### src/rtl/keypad_pkg.sv
// keypad_pkg: shared constants for the 4x4 keypad scanner.
//   - FSM state encoding (S_IDLE .. S_RELEASE); the four column states are
//     consecutive so a column index is a plain subtraction from S_COL0.
//   - COL_ALL / COL_NONE column drive patterns, CODE_W key code width.
//   - lowest_row(): index of the lowest set row bit.
package keypad_pkg;

    localparam int CODE_W = 4;

    localparam logic [3:0] COL_ALL  = 4'b1111;
    localparam logic [3:0] COL_NONE = 4'b0000;

    localparam logic [2:0] S_IDLE    = 3'd0;
    localparam logic [2:0] S_COL0    = 3'd1;
    localparam logic [2:0] S_COL1    = 3'd2;
    localparam logic [2:0] S_COL2    = 3'd3;
    localparam logic [2:0] S_COL3    = 3'd4;
    localparam logic [2:0] S_KEY     = 3'd5;
    localparam logic [2:0] S_RELEASE = 3'd6;

    // Several keys in one column resolve to the lowest row.
    function automatic logic [1:0] lowest_row(input logic [3:0] row);
        logic [1:0] idx;
        idx = 2'd0;
        for (int i = 3; i >= 0; i--) begin
            if (row[i]) idx = 2'(i);
        end
        return idx;
    endfunction

endpackage

### src/rtl/keypad_debounce.sv
// keypad_debounce: qualifies the start of a scan on a stable S_Row.
// Ports:
//   clock   - block clock, rising edge
//   reset   - asynchronous active-high reset, clears the counter
//   S_Row   - synchronized any-row-active flag
//   enable  - high while the scanner sits in S_IDLE
//   done    - S_Row has been high for DEBOUNCE_CYCLES consecutive idle cycles
// Only instantiated when KEYPAD_DEBOUNCE_EN is defined.
module keypad_debounce #(
    parameter int DEBOUNCE_CYCLES = 16
) (
    input  logic clock,
    input  logic reset,
    input  logic S_Row,
    input  logic enable,
    output logic done
);

    localparam int CNT_W = (DEBOUNCE_CYCLES > 1) ? $clog2(DEBOUNCE_CYCLES) : 1;
    localparam logic [CNT_W-1:0] CNT_MAX = CNT_W'(DEBOUNCE_CYCLES - 1);

    logic [CNT_W-1:0] cnt_q, cnt_d;

    assign done = enable && S_Row && (cnt_q == CNT_MAX);

    always_comb begin
        cnt_d = cnt_q;
        // done means the scanner leaves S_IDLE on this edge, so clear with it.
        if (!enable || !S_Row || done) begin
            cnt_d = '0;
        end else if (cnt_q != CNT_MAX) begin
            cnt_d = cnt_q + 1'b1;
        end
    end

    always_ff @(posedge clock or posedge reset) begin
        if (reset) begin
            cnt_q <= '0;
        end else begin
            cnt_q <= cnt_d;
        end
    end

endmodule

### src/rtl/keypad_scanner.sv
// keypad_scanner: 4x4 matrix keypad column scanner.
// Ports:
//   clock  - block clock, rising edge
//   reset  - asynchronous active-high reset
//   S_Row  - synchronized any-row-active flag from the upstream synchronizer
//   Row    - raw row lines, bit k = row k
//   Col    - registered column drive, bit k = column k
//   Code   - registered {row, col} code of the last detected key
//   Valid  - registered one-cycle strobe marking a new Code
// Configuration: define KEYPAD_DEBOUNCE_EN to require S_Row to be stable for
// DEBOUNCE_CYCLES idle cycles before a scan starts; otherwise S_Row alone
// starts the scan.
module keypad_scanner
    import keypad_pkg::*;
#(
    parameter int DEBOUNCE_CYCLES = 16
) (
    input  logic              clock,
    input  logic              reset,
    input  logic              S_Row,
    input  logic [3:0]        Row,
    output logic [3:0]        Col,
    output logic [CODE_W-1:0] Code,
    output logic              Valid
);

    logic [2:0]        state_q, state_d;
    logic [3:0]        col_q, col_d;
    logic [CODE_W-1:0] code_q, code_d;
    logic              valid_q, valid_d;
    logic              low_seen_q, low_seen_d;
    logic              start;
    logic [1:0]        scan_idx;

    if (DEBOUNCE_CYCLES < 1) begin : g_bad_param
        $error("DEBOUNCE_CYCLES must be at least 1");
    end

`ifdef KEYPAD_DEBOUNCE_EN
    keypad_debounce #(
        .DEBOUNCE_CYCLES(DEBOUNCE_CYCLES)
    ) u_debounce (
        .clock (clock),
        .reset (reset),
        .S_Row (S_Row),
        .enable(state_q == S_IDLE),
        .done  (start)
    );
`else
    assign start = S_Row;
`endif

    assign scan_idx = 2'(state_q - S_COL0);

    always_comb begin
        state_d    = state_q;
        code_d     = code_q;
        low_seen_d = low_seen_q;
        case (state_q)
            S_IDLE: begin
                if (start) state_d = S_COL0;
            end
            S_COL0, S_COL1, S_COL2, S_COL3: begin
                if (Row != 4'b0000) begin
                    state_d = S_KEY;
                    code_d  = {lowest_row(Row), scan_idx};
                end else if (state_q == S_COL3) begin
                    // Nothing found in any column: spurious press.
                    state_d = S_IDLE;
                end else begin
                    state_d = state_q + 3'd1;
                end
            end
            S_KEY: begin
                state_d    = S_RELEASE;
                low_seen_d = 1'b0;
            end
            S_RELEASE: begin
                // Two consecutive low samples absorb synchronizer latency.
                if (S_Row) begin
                    low_seen_d = 1'b0;
                end else if (low_seen_q) begin
                    state_d = S_IDLE;
                end else begin
                    low_seen_d = 1'b1;
                end
            end
            default: state_d = S_IDLE;
        endcase
    end

    // Outputs are registered from the next state so they line up with it.
    always_comb begin
        col_d   = COL_ALL;
        valid_d = (state_d == S_KEY);
        case (state_d)
            S_COL0:  col_d = 4'b0001;
            S_COL1:  col_d = 4'b0010;
            S_COL2:  col_d = 4'b0100;
            S_COL3:  col_d = 4'b1000;
            S_KEY:   col_d = col_q;
            default: col_d = COL_ALL;
        endcase
    end

    always_ff @(posedge clock or posedge reset) begin
        if (reset) begin
            state_q    <= S_IDLE;
            col_q      <= COL_ALL;
            code_q     <= '0;
            valid_q    <= 1'b0;
            low_seen_q <= 1'b0;
        end else begin
            state_q    <= state_d;
            col_q      <= col_d;
            code_q     <= code_d;
            valid_q    <= valid_d;
            low_seen_q <= low_seen_d;
        end
    end

    assign Col   = col_q;
    assign Code  = code_q;
    assign Valid = valid_q;

endmodule

### config.mk
export PLATFORM = asap7
export DESIGN_NAME = keypad_scanner
export DESIGN_NICKNAME = d
export VERILOG_FILES = /design/src/rtl/keypad_pkg.sv /design/src/rtl/keypad_debounce.sv /design/src/rtl/keypad_scanner.sv
export SDC_FILE = /design/constraint.sdc
export NUM_CORES = 1
export LEC_CHECK = 0
export BUFFER_PORTS_ARGS = -buffer_cell BUFx2_ASAP7_75t_R
export CORE_MARGIN = 1
export CORE_UTILIZATION = 40
export CORNER = TC
export CTS_BUF_LIST = BUFx16f_ASAP7_75t_R
export DETAILED_ROUTE_END_ITERATION = 16
export GPL_TIMING_DRIVEN = 0
export SYNTH_ARGS = -nofsm -noshare
export SYNTH_HDL_FRONTEND = slang
export SYNTH_SLANG_ARGS = --single-unit
### constraint.sdc
# times in ps, capacitances in fF
create_clock -name clock -period 332 [get_ports clock]
set_clock_uncertainty 10 [all_clocks]
set_input_delay 83 -clock clock [delete_from_list [all_inputs] [get_ports clock]]
set_output_delay 83 -clock clock [all_outputs]
set_load 1 [all_outputs]
# After elaboration in Yosys (flattened, before gate mapping)
# Cells that the tools add are included.
totals:
  regBits: 13
  latchBits: 0
  ram_bits: 0
  rom_bits: 0
  in_bits: 7
  output_inout_bits: 9
  word_cells: 36
  mem_count: 0
classes:
  add_sub_neg: 2
  n_mul: 0
  n_div: 0
  order_cmp: 0
  eq_ne: 11
  shift: 0
  n_mux: 13
  bitwise_logic: 0
  reduce_logical: 5
op_table:
  columns: ["cell", "count"]
  rows:
  - ["4-bit one-hot mux with 5 select lines", 1]
  - ["3-bit == test (second input constant)", 5]
  - ["3-bit 2-to-1 mux", 5]
  - ["3-bit by 2-bit == test with 1-bit output (second input constant)", 4]
  - ["3-bit one-hot mux with 4 select lines", 1]
  - ["2-bit 2-to-1 mux", 4]
  - ["3-bit by 1-bit == test with 1-bit output (second input constant)", 2]
  - ["4-bit nonzero test", 1]
  - ["4-bit OR reduction", 1]
  - ["3-bit by 1-bit adder with 3-bit output (second input constant)", 1]
  - ["3-bit logical NOT", 1]
  - ["1-bit one-hot mux with 2 select lines", 1]
  - ["2-bit AND reduction", 1]
  - ["2-bit nonzero test", 1]
  - ["2-bit by 1-bit subtractor with 2-bit output (second input constant)", 1]
  - ["1-bit 2-to-1 mux", 1]

# Depth between registers and ports, before layout
logic_depth:
  word_depth: 6
  mapped_depth: 7
  mapped_depth_nobuf: 6

# Worst setup path after synthesis
# Ideal clock, no wire load.
synth_path:
  kind: "register to register"
  start: "register state_q[1]"
  end: "register code_q[1], in the netlist Code[1]"
  arrival_ps: 223.5
  t_required_ps: 298.5
  slack_ps: 75.0
  stages_incl_launch_ff: 7
  period_less_slack_ps: 257.0
  cell_sequence: "DFFASRHQNx1 -> NAND2x2 -> XNOR2x2 -> NAND2x2 -> INVx3 -> AND3x1 -> AOI21x1"
synth_between:
  elab_chain_len: 3
  word_cells_on_any_way: 7
  classes_between: "add/sub: 1; eq/ne: 4; reduce/logical: 2"
synth_rtl:
  columns: ["element", "line", "text"]
  rows:
  - ["start: declaration", "keypad_scanner.sv:27", "logic [2:0] state_q, state_d;"]
  - ["start signal: assignment", "keypad_scanner.sv:114", "state_q <= state_d;"]
  - ["3-bit == test, or another cell as far along", "keypad_scanner.sv:59", "case (state_q)"]
  - ["4-bit OR reduction", "keypad_scanner.sv:59", null]
  - ["2-bit AND reduction (no line)", null, null]
  - ["end signal: assignment", "keypad_scanner.sv:116", "code_q <= code_d;"]
  - ["end: declaration", "keypad_scanner.sv:29", "logic [CODE_W-1:0] code_q, code_d;"]
# Several ways; a longest one is shown, not always the timed one.
# A chain may end at the register's enable or synchronous reset.

# Worst setup path after layout
layout_path:
  start: "register state_q[1]"
  end: "register col_q[3], in the netlist Col[3]"
layout_between:
  elab_chain_len: 6
  word_cells_on_any_way: 21
  classes_between: "add/sub: 1; eq/ne: 11; mux: 7; reduce/logical: 2"
layout_rtl:
  columns: ["element", "line", "text"]
  rows:
  - ["3-bit by 1-bit adder with 3-bit output / 3-bit == test (equally long branches)", "keypad_scanner.sv:71, keypad_scanner.sv:59, keypad_scanner.sv:67", null]
  - ["3-bit 2-to-1 mux", "keypad_scanner.sv:67", "end else if (state_q == S_COL3) begin"]
  - ["3-bit 2-to-1 mux", "keypad_scanner.sv:64", "if (Row != 4'b0000) begin"]
  - ["3-bit one-hot mux with 4 select lines (*)", "keypad_scanner.sv:59", null]
  - ["3-bit == test (*)", null, null]
  - ["via valid_d", "keypad_scanner.sv:30", "logic valid_q, valid_d;"]
  - ["4-bit one-hot mux with 5 select lines", "keypad_scanner.sv:96", "case (state_d)"]
  - ["end signal: assignment", "keypad_scanner.sv:115", "col_q <= col_d;"]
  - ["end: declaration", "keypad_scanner.sv:28", "logic [3:0] col_q, col_d;"]
# The timed path passes the listed nets; every way through them passes the cells marked *.

==> flow_summary.yaml <==
placed_design:
  place_hpwl_um: 139
  dpl_cell_area_um2: 13.5
  portBuffers: 15
  gp_congestion: 0.459
critical_path:
  crit_end: "Col[3]"
  required_ps: 340
  critical-path-slowest-cell: "DFFASRHQNx1"
  startpoint_type: "register"
  end_kind: "register"
  crit_path_start: "state_q[1]"
  r2r_cells: 6
  reg2reg_to: "Col[3]"
  slowest_delay_ps: 79
  rr_startpoint: "state_q[1]"
  cp_data_arrival_time_ps: 278
  crit_fanout: 6
  worstSetupPathType: "register to register"
  cp_cell_sequence: "NAND2x2 -> XNOR2x2 -> NAND2x2 -> INVx3 -> NAND2x1 -> OA21x2"
  crit_top_cell: "NAND2x2"
  worst-r2r-setup-slack_ps: 62
timing:
  tns_ps: 0
  fmax_ghz: 3.70
  finalSetupViolCount: 0
  min_period_over_period_pct: 81.4
  finalHoldViolations: 0
  timing.slew.headroom_pct: 61.3
  slew_violations: 0
  grt_setup_unrepaired: "no"
  hold_ws_ps: 48.1
  timing.final.crit_period_ps: 270
  tightestPinTransition_ps: 124
cts:
  cts_resized: 0
  holdBufCountCts: 0
  cts-buffers-inserted: 3
  cts_buffer_depth: 2
  root_buffer: "BUFx16f"
  cts.sinks: 13
  htree_levels: 1
  insertion_delay_ps: 36
  cts_tree: "done"
  cts.clk_slew.worst_paths_ps: 9
  post_cts.repair.setup_buffers: 0
pwr:
  total_power_mw: 0.346
  p_sw_mw: 0.121
  p_int_mw: 0.224
  p_leak_nw: 10.2
  power_frac_comb_pct: 49.0
  powerDensity_nw_per_um2: 23900
  peakVddDrop_mv: 8.82
  p_clk_share_pct: 24.4
  p_seq_share_pct: 26.6
  p_sw_share_pct: 35.1
floorplan:
  die_x_um: 7.19
  boundaryPins: 16
  dieArea_um2: 51.7
  start_util_pct: 43.3
  die_y_um: 7.19
  rows: 18
  coreArea_um2: 24.9
synth:
  synth_top_area_share_pct: 45.7
  synthArstFlopShare_pct: 100
  ys.flop_type: "DFFASRHQNx1"
  yosys-top-cells-area: "DFFASRHQNx1, OA21x2, AO21x1"
  synth_commonest_cells: "INVx1, DFFASRHQNx1, AO21x1, OA21x2"
  synth_top_area_cell: "DFFASRHQNx1"
  yosysMostFrequentCell: "INVx1"
  netlist_area_um2: 10.8
  ys_seq_area_share_pct: 45.7
  syn_area_per_cell_um2: 0.142
  synth_cells: 76
  synth.distinct_cells: 25
  ys_seq_elements: 13
  yosys_warnings: 1
finish:
  fin_util_pct: 58.1
  drive_above_1_share_pct: 37.4
  syn_to_final_growth_pct: 34.2
  diodes: 0
  fin_area_um2: 14.5
  finalNetCount: 115
route:
  wl_per_cell_um: 1.24
  routed_via_density: 5.38
  vias: 769
  totalWireLength_um: 177
  dr.first_iter.drc_count: 17
  firstDrtPassIters: 3
  ant_nets: 0
  drcViolationCount: 0
global_route:
  grt_usage_pct: 4.83
  grt_pass1_wl_um: 319
  overflow: 0
  first_global_vias: 740
  grt_max_degree: 14
status:
  status: "completed"
hold_path:
  hold_path.class: "register to register"
  worstHoldStart: "Code[1]"
run:
  drv_cap: 0
metal layers:
metal  track usage (%)  routed length, µm  vias to the layer above
M5                2.35                  8                        0
M3                8.93                 84                       44
M6                   0                  0                        0
M4                1.48                 15                       12
M1                   -                  -                      301
M7                   0                  0                        -
M2                11.0                 68                      412
cell usage in the layout (no fill, tap or decap), types with 3 or more instances in the layout:
master	instances
BUFx2	16
INVx1	14
DFFASRHQNx1	13
TIEHIx1	13
AO21x1	8
OA21x2	7
AND3x1	3
OAI21x1	3
NAND2x1	3
BUFx16f	3
registers in the layout, summed over array words and instances, names as in the netlist:
name        count
Code            4
Valid           1
low_seen_q      1
state_q         3
Col             4
worst max-delay path: cells and delay by family (launching register included):
kind                   cells  cell delay [ps]
flip-flops                 1               79
AND/OR/NAND/NOR            3               72
XOR/XNOR                   1               53
AO/OA/AOI/OAI              1               23
buffers and inverters      1               14
power groups by stage:
| stage | clock (mW) | combinational [mW] | sequential, mW |
|---|---|---|---|
| detailed placement | 0 | 0.170 | 0.0927 |
| global route | 0.0874 | 0.179 | 0.0933 |
| floorplan | 0 | 0.143 | 0.0914 |
| CTS | 0.0849 | 0.171 | 0.0920 |
| finish | 0.0844 | 0.169 | 0.0918 |
| global placement | 0 | 0.169 | 0.0927 |
worst min path at each step:
stage          cells past startpoint       to  slack (ps)
3_3_place_gp                       1  Code[1]          48
6_report                           1  Code[1]          48
5_1_grt                            1  Code[1]          51
3_5_place_dp                       1  Code[1]          49
2_1_floorplan                      1  Code[1]          46
4_1_cts                            1  Code[1]          49
stage by stage:
step,std cells,setup WS (ps)
floorplan,88,75.0
global placement,139,46.5
detailed placement,139,43.5
CTS,143,61.4
global route,143,52.5
finish,143,61.9
final cells by class:
cell class | instances | area [µm²]
clock buffers | 3 | 0.962
flip-flops and latches | 13 | 4.93
tie cells | 13 | 0.569
multi-input cells | 44 | 4.80
repair buffers | 15 | 1.09
well taps | 36 | 1.05
plain buffers | 3 | 0.335
clock inverters | 1 | 0.0583
inverters | 15 | 0.685
fillers | 139 | 10.5
cells by family after synthesis:
group / after synthesis / synth area share (%)
adders and majority gates: 1 / 1.22
other: 1 / 0.405
xor gates and xnor gates: 1 / 1.49
buffers and inverters: 18 / 9.46
DFF: 13 / 45.7
and+or+nand+nor: 15 / 13.8
AOI/OAI and AO/OA: 27 / 28.0
Note: power is estimated with default switching activity, not from simulation.
